## src/rtl/fwd_scoreboard_unit.sv

```systemverilog
// fwd_scoreboard_unit
//   Forwarding and load-use hazard unit for the ARM pipeline. Tracks in-flight
//   writebacks for DEPTH stages after ID (stage 1 = EXE) in a shift-register
//   scoreboard and resolves each ID source operand to the youngest writer.
//   Load results are forwardable only from stage LOAD_RDY on, so a younger
//   load match stalls ID until the load has drained far enough. A
//   saturating counter accumulates the number of stall cycles.
//
//   Build option FWD_SCOREBOARD_FORWARD_EN:
//     defined   - forwarding selects active, only young loads stall.
//     undefined - selects tied to 0, any pending writer of a source stalls
//                 (classic no-forwarding interlock). Scoreboard and counter
//                 behave identically in both builds.
//
// Ports
//   clk_i            clock, rising edge
//   rst_n_i          synchronous active-low reset
//   advance_i        pipeline moves ID->EXE this cycle (0 = global freeze)
//   flush_i          kill the instruction in ID
//   id_valid_i       ID holds a real instruction
//   id_wb_en_i       ID instruction writes a register
//   id_mem_rd_i      ID instruction is a load
//   id_dst_i         ID destination register
//   id_src_i         packed sources, src i = [i*REG_AW +: REG_AW]
//   id_src_used_i    bit i = src i is actually read
//   sel_src_o        per-source select, 0 = register file, k = stage k
//   hazard_stall_o   hold PC/IF/ID and insert a bubble
//   stall_cnt_o      saturating count of stall cycles
module fwd_scoreboard_unit #(
  parameter int REG_AW   = 4,
  parameter int NUM_SRC  = 2,
  parameter int DEPTH    = 3,
  parameter int LOAD_RDY = 3,
  parameter int CNT_W    = 16,
  parameter int SEL_W    = $clog2(DEPTH + 1)
) (
  input  logic                       clk_i,
  input  logic                       rst_n_i,
  input  logic                       advance_i,
  input  logic                       flush_i,
  input  logic                       id_valid_i,
  input  logic                       id_wb_en_i,
  input  logic                       id_mem_rd_i,
  input  logic [REG_AW-1:0]          id_dst_i,
  input  logic [NUM_SRC*REG_AW-1:0]  id_src_i,
  input  logic [NUM_SRC-1:0]         id_src_used_i,
  output logic [NUM_SRC*SEL_W-1:0]   sel_src_o,
  output logic                       hazard_stall_o,
  output logic [CNT_W-1:0]           stall_cnt_o
);

  logic              vld_q [1:DEPTH];
  logic              wb_q  [1:DEPTH];
  logic              ld_q  [1:DEPTH];
  logic [REG_AW-1:0] dst_q [1:DEPTH];
  logic [CNT_W-1:0]  stall_cnt_q;
  logic [CNT_W-1:0]  stall_cnt_d;

  logic [SEL_W-1:0]  sel_i;
  logic              ld_i;
  logic              stall_hit;

  always_comb begin
    sel_src_o = '0;
    stall_hit = 1'b0;
    sel_i     = '0;
    ld_i      = 1'b0;
    for (int i = 0; i < NUM_SRC; i++) begin
      sel_i = '0;
      ld_i  = 1'b0;
      // Scan oldest to youngest so the youngest match is the one that sticks.
      for (int k = DEPTH; k >= 1; k--) begin
        if (id_src_used_i[i] && vld_q[k] && wb_q[k] &&
            (dst_q[k] == id_src_i[i*REG_AW +: REG_AW])) begin
          sel_i = SEL_W'(k);
          ld_i  = ld_q[k];
        end
      end
`ifdef FWD_SCOREBOARD_FORWARD_EN
      if (id_valid_i) sel_src_o[i*SEL_W +: SEL_W] = sel_i;
      if (ld_i && (int'(sel_i) < LOAD_RDY)) stall_hit = 1'b1;
`else
      // ld_i is only ever set alongside a hit, so this is simply "any hit".
      if ((sel_i != '0) || ld_i) stall_hit = 1'b1;
`endif
    end
  end

  assign hazard_stall_o = id_valid_i & ~flush_i & stall_hit;

  assign stall_cnt_d = (hazard_stall_o && (stall_cnt_q != '1)) ?
                       stall_cnt_q + CNT_W'(1) : stall_cnt_q;

  always_ff @(posedge clk_i) begin
    if (!rst_n_i) begin
      for (int k = 1; k <= DEPTH; k++) begin
        vld_q[k] <= 1'b0;
        wb_q[k]  <= 1'b0;
        ld_q[k]  <= 1'b0;
        dst_q[k] <= '0;
      end
      stall_cnt_q <= '0;
    end else begin
      if (advance_i) begin
        for (int k = 2; k <= DEPTH; k++) begin
          vld_q[k] <= vld_q[k-1];
          wb_q[k]  <= wb_q[k-1];
          ld_q[k]  <= ld_q[k-1];
          dst_q[k] <= dst_q[k-1];
        end
        // Flushed or stalled ID instruction enters EXE as a bubble.
        if (id_valid_i && !flush_i && !hazard_stall_o) begin
          vld_q[1] <= 1'b1;
          wb_q[1]  <= id_wb_en_i;
          ld_q[1]  <= id_mem_rd_i;
          dst_q[1] <= id_dst_i;
        end else begin
          vld_q[1] <= 1'b0;
          wb_q[1]  <= 1'b0;
          ld_q[1]  <= 1'b0;
          dst_q[1] <= '0;
        end
      end
      stall_cnt_q <= stall_cnt_d;
    end
  end

  assign stall_cnt_o = stall_cnt_q;

endmodule

```

## config.mk

```make
export PLATFORM = asap7
export DESIGN_NAME = fwd_scoreboard_unit
export DESIGN_NICKNAME = d
export VERILOG_FILES = /design/src/rtl/fwd_scoreboard_unit.sv
export SDC_FILE = /design/constraint.sdc
export NUM_CORES = 1
export LEC_CHECK = 0
export ABC_AREA = 1
export BUFFER_PORTS_ARGS = -buffer_cell BUFx4_ASAP7_75t_R
export CAP_MARGIN = 20
export CORE_MARGIN = 1.2
export CORE_UTILIZATION = 49
export CORNER = TC
export DETAILED_ROUTE_END_ITERATION = 8
export PLACE_DENSITY = 0.72
export SETUP_SLACK_MARGIN = 5.0
export SYNTH_ARGS = -nofsm -noshare
export SYNTH_HDL_FRONTEND = slang
export SYNTH_SLANG_ARGS = --single-unit
```

## constraint.sdc

```tcl
# times in ps, capacitances in fF
create_clock -name clk_i -period 690 [get_ports clk_i]
set_input_delay 138 -clock clk_i [delete_from_list [all_inputs] [get_ports clk_i]]
set_output_delay 138 -clock clk_i [all_outputs]
set_load 5 [all_outputs]
```

==> results.md, run 1 <==
* DRC viols at 0
* Slowest cell on the critical path: XOR2x2
* HPWL Detailed at 460 um
* Slew Limit Fails at 0
* Slew HR at 32.1%
* Fin Hold WS at 56.1 ps
* Cell area after layout at 41.5 um2
* Static leakage at 35.1 nW
* RSZ-0062 raised after global routing: false
* Hold Startpoint: vld_q[0][1]
* Most used cell, CP: BUFx4
* Number of diodes at 0
* Final setup vio count at 0
* Seq cells post-synth at 34
* Hold depth at 1
* Crit-path cells: BUFx4, XOR2x2, AND2x2, AND3x1, NOR2x1, AOI21x1, BUFx4
* Total GRT Usage at 6.04%
* CTS tree: built
* Average wire per standard cell at 1.52 um
* Power Dens Cells at 2520 nW/um2
* WL M3 at 271 um
* Nets@finish at 331
* GRT overflow at 0
* Reg2reg path depth at 7
* Worst-path clk slew at 32 ps
* Via density at 5.92
* Number of global-route vias before repair at 2234
* Most common cell after layout, fill and taps aside: INVx1
* Worst Setup SP: id_src_i[5]
* Pwr Total at 0.105 mW
* Worst EP arrival at 312 ps
* Tcrit/Tclk final at 65.2%
* Placed cells at 365
* Via count at 2202
* TritonCTS Buffers at 5
* Class of the most critical setup path: in -> out
* Core Footprint at 71.9 um2
* Final Hold Fails at 0
* Hold EP: vld_q[0][1]
* Peak supply drop at 0.000916 V
* Min-delay worst type: reg -> reg
* Post-CTS Setup Repair Bufs at 0
* Detailed Route WL at 565 um
* Area after DPL at 40.9 um2
* Fin crit period at 450 ps
* I/O pin count at 42
* Clock Skew at 4.93 ps
* Chip height at 11.0 um
* Syn Inst Count at 276
* Mean Syn Cell Area at 0.132 um2
* Starting density of the core at 50.9%
* Sequential share of the synthesized area at 27.1%
* Starting DRT DRC Count at 21
* Most frequent cells in the layout: INVx1 (43), BUFx4 (36), DFFHQNx1 (34)
* Crit end category: output pin
* Num rows at 31
* Setup TNS at 0 ps
* Fmax at 2220 MHz
* Worst R2R Setup Slack at 344 ps
* Die Area at 122 um2
* Status: finished, final reports clean
* Cell Count, Final, Fillers Out at 372
* End-of-flow core utilization at 57.7%
* Global-route wire length before repair at 964 um
* M4 wire len at 34 um
* Synth cell types at 27
* Drt first pass iters at 2
* Routed M2 length at 237 um
* Worst path max stage delay at 35 ps
* PortBufs at 36
* Gpl congestion at 0.516
* R2r endpoint: stall_cnt_o[4]
* Detail Route Antenna Nets at 0
* Crit-path max FO at 5
* Die span in x at 11.0 um
* Pre-CTS setup slack at 239 ps
* Largest net degree at the start of global routing at 18
* Reg-to-reg startpoint: stall_cnt_o[0]
* CP required at 552 ps
* Number of fill cells in the layout at 400
* Post-cts sizing count at 0
* Mapped Area at 36.6 um2
* CTS H-tree lvls at 2
* Layout cell share with drive strength beyond 1 at 33.9%
* Max_cap viols at 0
* Yosys warns at 5
* Worst-Skew Late Latency at 53 ps
* Final WS setup at 240 ps
* Syn-to-layout area delta at 13.5%
* CP Launch Type: input pin
* Worst Tran Pin Value at 217 ps
* Clock Tree Buf Depth at 2
* Root buffer cell: BUFx2
* TritonCTS Sinks at 34
* CTS hold repair buffers at 0
registers in the layout, indices dropped and copies added, names as in the netlist:
name,count
vld_q,3
stall_cnt_o,16
wb_q,3
dst_q,12
cell usage after synthesis (all sizes together):
| cell type | count | area (um2) |
|---|---|---|
| TIELO | 1 | 0.0437 |
| OAI22 | 5 | 0.729 |
| BUF | 13 | 1.31 |
| NOR2 | 28 | 2.57 |
| NAND2 | 20 | 1.81 |
| DFFHQN | 34 | 9.91 |
| OR2 | 1 | 0.0875 |
| AND3 | 3 | 0.262 |
| AO22 | 12 | 1.57 |
| INV | 47 | 2.11 |
| XOR2 | 30 | 4.81 |
| OR3 | 1 | 0.0875 |
| OAI21 | 17 | 1.98 |
| AOI21 | 17 | 1.98 |
| XNOR2 | 12 | 1.92 |
| AND2 | 8 | 0.700 |
| NAND3 | 23 | 3.95 |
| NOR3 | 3 | 0.612 |
| AO21 | 1 | 0.0875 |
power by group:
group	leakage [nW]	internal, mW	switching (mW)	total (mW)
clock network	0.554	0.0106	0.0200	0.0306
registers	7.45	0.0585	0.000658	0.0592
logic	27.1	0.00777	0.00716	0.0150
total	35.1	0.0769	0.0278	0.105
per-layer routing:
| metal | global-route usage (%) | part of all wire (%) | vias up |
|---|---|---|---|
| M7 | 0 | 0 | - |
| M6 | 0 | 0 | 0 |
| M5 | 2.23 | 3.9 | 0 |
| M4 | 2.19 | 6.0 | 25 |
| M3 | 12.0 | 48 | 74 |
| M2 | 13.0 | 42 | 1178 |
| M1 | - | - | 925 |
critical path, delay by kind of cell:
kind / cells / cell delay (ps)
buffers and inverters: 2 / 60
and+or+nand+nor: 3 / 60
AOI/OAI and AO/OA: 1 / 17
xor gates and xnor gates: 1 / 35
kinds of logic after synthesis:
kind of cell | synth area share [%]
AO/OA/AOI/OAI | 17.4
XOR/XNOR | 18.4
buffers and inverters | 9.37
AND/OR/NAND/NOR | 27.6
flip-flops | 27.1
other | 0.120
worst max path at each step:
stage | cells past startpoint | slack (ps) | endpoint
2_1_floorplan | 8 | 249 | hazard_stall_o
3_3_place_gp | 7 | 239 | hazard_stall_o
6_report | 7 | 240 | hazard_stall_o
3_5_place_dp | 7 | 239 | hazard_stall_o
4_1_cts | 7 | 239 | hazard_stall_o
5_1_grt | 7 | 234 | hazard_stall_o
area by class of cell:
class	count	area (um2)	area share, %
Clock buffer	6	0.481	1.16
Multi-Input combinational cell	181	23.2	55.8
Tie cell	4	0.175	0.422
Clock inverter	1	0.0729	0.176
Inverter	47	2.11	5.09
Tap cell	62	1.81	4.36
Sequential cell	34	9.91	23.9
Timing Repair Buffer	37	3.76	9.07
Power figures use the tool's default switching activity.
==> run 2, diff against run 1 <==
--- a/config.mk
+++ b/config.mk
@@ -12,7 +12,7 @@
 export CORE_UTILIZATION = 49
 export CORNER = TC
 export DETAILED_ROUTE_END_ITERATION = 8
-export PLACE_DENSITY = 0.72
+export PLACE_DENSITY = 0.74
 export SETUP_SLACK_MARGIN = 5.0
 export SYNTH_ARGS = -nofsm -noshare
 export SYNTH_HDL_FRONTEND = slang
==> constraint.sdc (replaced) <==
# times in ps, capacitances in fF
create_clock -name clk_i -period 370 [get_ports clk_i]
set_input_delay 74 -clock clk_i [delete_from_list [all_inputs] [get_ports clk_i]]
set_output_delay 74 -clock clk_i [all_outputs]
set_load 5 [all_outputs]
==> results.md, run 2 (synthesis gave the netlist of run 1 again) <==
* Status: finished, final reports clean (unchanged)
* Chip height at 11.0 um (unchanged)
* Min-delay worst type: in -> reg (was reg -> reg)
* Final Hold Fails at 0 (unchanged)
* Power Dens Cells at 4580 nW/um2 (was 2520 nW/um2)
* M4 wire len at 37 um (was 34 um)
* CTS tree: built (unchanged)
* Worst Tran Pin Value at 105 ps (was 217 ps)
* Max_cap viols at 0 (unchanged)
* Total GRT Usage at 5.84% (was 6.04%)
* DRC viols at 0 (unchanged)
* Die span in x at 11.0 um (unchanged)
* Final setup vio count at 0 (unchanged)
* Core Footprint at 71.9 um2 (unchanged)
* Most used cell, CP: NOR2x1 (was BUFx4)
* Largest net degree at the start of global routing at 17 (was 18)
* Via density at 5.75 (was 5.92)
* I/O pin count at 42 (unchanged)
* Crit end category: output pin (unchanged)
* Setup TNS at 0 ps (unchanged)
* Via count at 2172 (was 2202)
* Starting DRT DRC Count at 31 (was 21)
* Hold depth at 3 (was 1)
* Worst EP arrival at 276 ps (was 312 ps)
* Routed M2 length at 207 um (was 237 um)
* Average wire per standard cell at 1.45 um (was 1.52 um)
* Slowest cell on the critical path: DFFHQNx2 (was XOR2x2)
* Root buffer cell: BUFx2 (unchanged)
* Max reg flops at 16 (unchanged)
* Drt first pass iters at 4 (was 2)
* Slew Limit Fails at 0 (unchanged)
* RSZ-0062 raised after global routing: false (unchanged)
* Hold Startpoint: id_dst_i[0] (was vld_q[0][1])
* Worst-Skew Late Latency at 51 ps (was 53 ps)
* Crit-path max FO at 5 (unchanged)
* HPWL Detailed at 451 um (was 460 um)
* Reg-to-reg startpoint: stall_cnt_o[0] (unchanged)
* Detailed Route WL at 549 um (was 565 um)
* Tcrit/Tclk final at 94.5%
* Gpl congestion at 0.518 (was 0.516)
* TritonCTS Buffers at 5 (unchanged)
* Detail Route Antenna Nets at 0 (unchanged)
* Layout cell share with drive strength beyond 1 at 35.8% (was 33.9%)
* Number of fill cells in the layout at 405 (was 400)
* Worst-path clk slew at 30 ps (was 32 ps)
* R2r endpoint: stall_cnt_o[10] (was stall_cnt_o[4])
* Worst R2R Setup Slack at 45 ps (was 344 ps)
* Clock Skew at 4.04 ps (was 4.93 ps)
* WL M3 at 278 um (was 271 um)
* Most frequent cells in the layout: INVx1 (43), BUFx4 (36), DFFHQNx1 (32) (was INVx1 (43), BUFx4 (36), DFFHQNx1 (34))
* PortBufs at 36 (unchanged)
* Syn-to-layout area delta at 14.9% (was 13.5%)
* CTS H-tree lvls at 2 (unchanged)
* Number of global-route vias before repair at 2199 (was 2234)
* Slew HR at 67.1% (was 32.1%)
* Clock Tree Buf Depth at 2 (unchanged)
* GRT overflow at 0 (unchanged)
* Crit-path cells: XNOR2x2, NOR2x1, NAND3x1, NAND2x1, NOR2x1, AOI21x1, BUFx4 (was BUFx4, XOR2x2, AND2x2, AND3x1, NOR2x1, AOI21x1, BUFx4)
* Reg2reg path depth at 8 (was 7)
* CP delay by family, top: flip-flops (was simple AND/OR/NAND/NOR gates)
* Number of diodes at 0 (unchanged)
* Most common cell after layout, fill and taps aside: INVx1 (unchanged)
* Fmax at 2860 MHz
* Worst path max stage delay at 74 ps (was 35 ps)
* Starting density of the core at 50.9% (unchanged)
* Hold EP: dst_q[0][4] (was vld_q[0][1])
* Die Area at 122 um2 (unchanged)
* Peak supply drop at 0.00146 V (was 0.000916 V)
* End-of-flow core utilization at 58.5% (was 57.7%)
* Buf+Inv Stages, Crit Path at 1 (was 2)
* Fin crit period at 350 ps
* Class of the most critical setup path: reg -> out (was in -> out)
* CP required at 296 ps (was 552 ps)
* Global-route wire length before repair at 938 um (was 964 um)
* Num rows at 31 (unchanged)
* CTS hold repair buffers at 0 (unchanged)
* Nets@finish at 337 (was 331)
* Static leakage at 36.2 nW (was 35.1 nW)
* TritonCTS Sinks at 34 (unchanged)
* CP Launch Type: flop (was input pin)
==> run 2: changes by cell type in the layout (fill, tap and decap cells not counted), sizes merged <==
cell	change
BUF	+7
INV	-1
==> run 2: worst reg2reg max path: stages (launching register included) <==
cell,delay [ps]
DFFHQNx1,77
NOR2x2,28
NAND3x2,30
NOR3x2,33
NAND3x2,29
NOR2x2,20
NAND2x2,55
NAND3x1,24
AOI21x1,15
==> run 2: power by group <==
part / total, mW / switching, mW / internal (mW) / leakage (nW)
Sequential: 0.110 / 0.00119 / 0.109 / 7.56
Clock: 0.0539 / 0.0348 / 0.0191 / 0.477
Combinational: 0.0282 / 0.0133 / 0.0149 / 28.2
==> run 2: cell type report <==
type                            count  area (um2)  share of cell area (%)
Multi-Input combinational cell    181        23.2                    55.2
Timing Repair Buffer               43        4.29                    10.2
Sequential cell                    34        9.94                    23.7
Clock buffer                        7       0.510                    1.21
Tie cell                            4       0.175                   0.417
Tap cell                           62        1.81                    4.30
Inverter                           47        2.11                    5.03
==> run 2: per-layer routing <==
metal	GRT usage (%)	part of all wire (%)	up-vias
M1	-	-	937
M2	11.9	38	1134
M3	12.3	51	72
M4	2.19	6.7	29
M5	2.00	4.7	0
M6	0	0	0
M7	0	0	-
==> run 2: what timing repair did <==
item,in CTS,in global routing
resized for setup,0,2
endpoints found under the hold margin,0,0
endpoints found under the setup margin,0,1
setup buffers,0,2
==> run 2: worst max path at each step <==
| stage | start | end | slack, ps | depth (start not counted) |
|---|---|---|---|---|
| after floorplan | dst_q[0][4] | hazard_stall_o | 56 | 8 |
| after global placement | id_src_i[4] | hazard_stall_o | 46 | 7 |
| after detailed placement | id_src_i[4] | hazard_stall_o | 46 | 7 |
| after CTS | dst_q[0][4] | hazard_stall_o | 12 | 7 |
| after global routing | vld_q[0][1] | hazard_stall_o | 6 | 8 |
| final | dst_q[0][4] | hazard_stall_o | 20 | 7 |
==> run 2: through the flow <==
step / cell area [um2] / power [mW] / setup slack, ps / std cells / hold slack, ps
global placement: 41.3 / 0.143 / 46.0 / 369 / 56.5
global route: 42.0 / 0.199 / 5.53 / 378 / 39.7
CTS: 41.8 / 0.193 / 11.8 / 376 / 42.6
floorplan: 36.7 / 0.135 / 55.8 / 279 / 54.6
detailed placement: 41.3 / 0.143 / 45.7 / 369 / 57.4
finish: 42.0 / 0.193 / 20.3 / 378 / 42.1
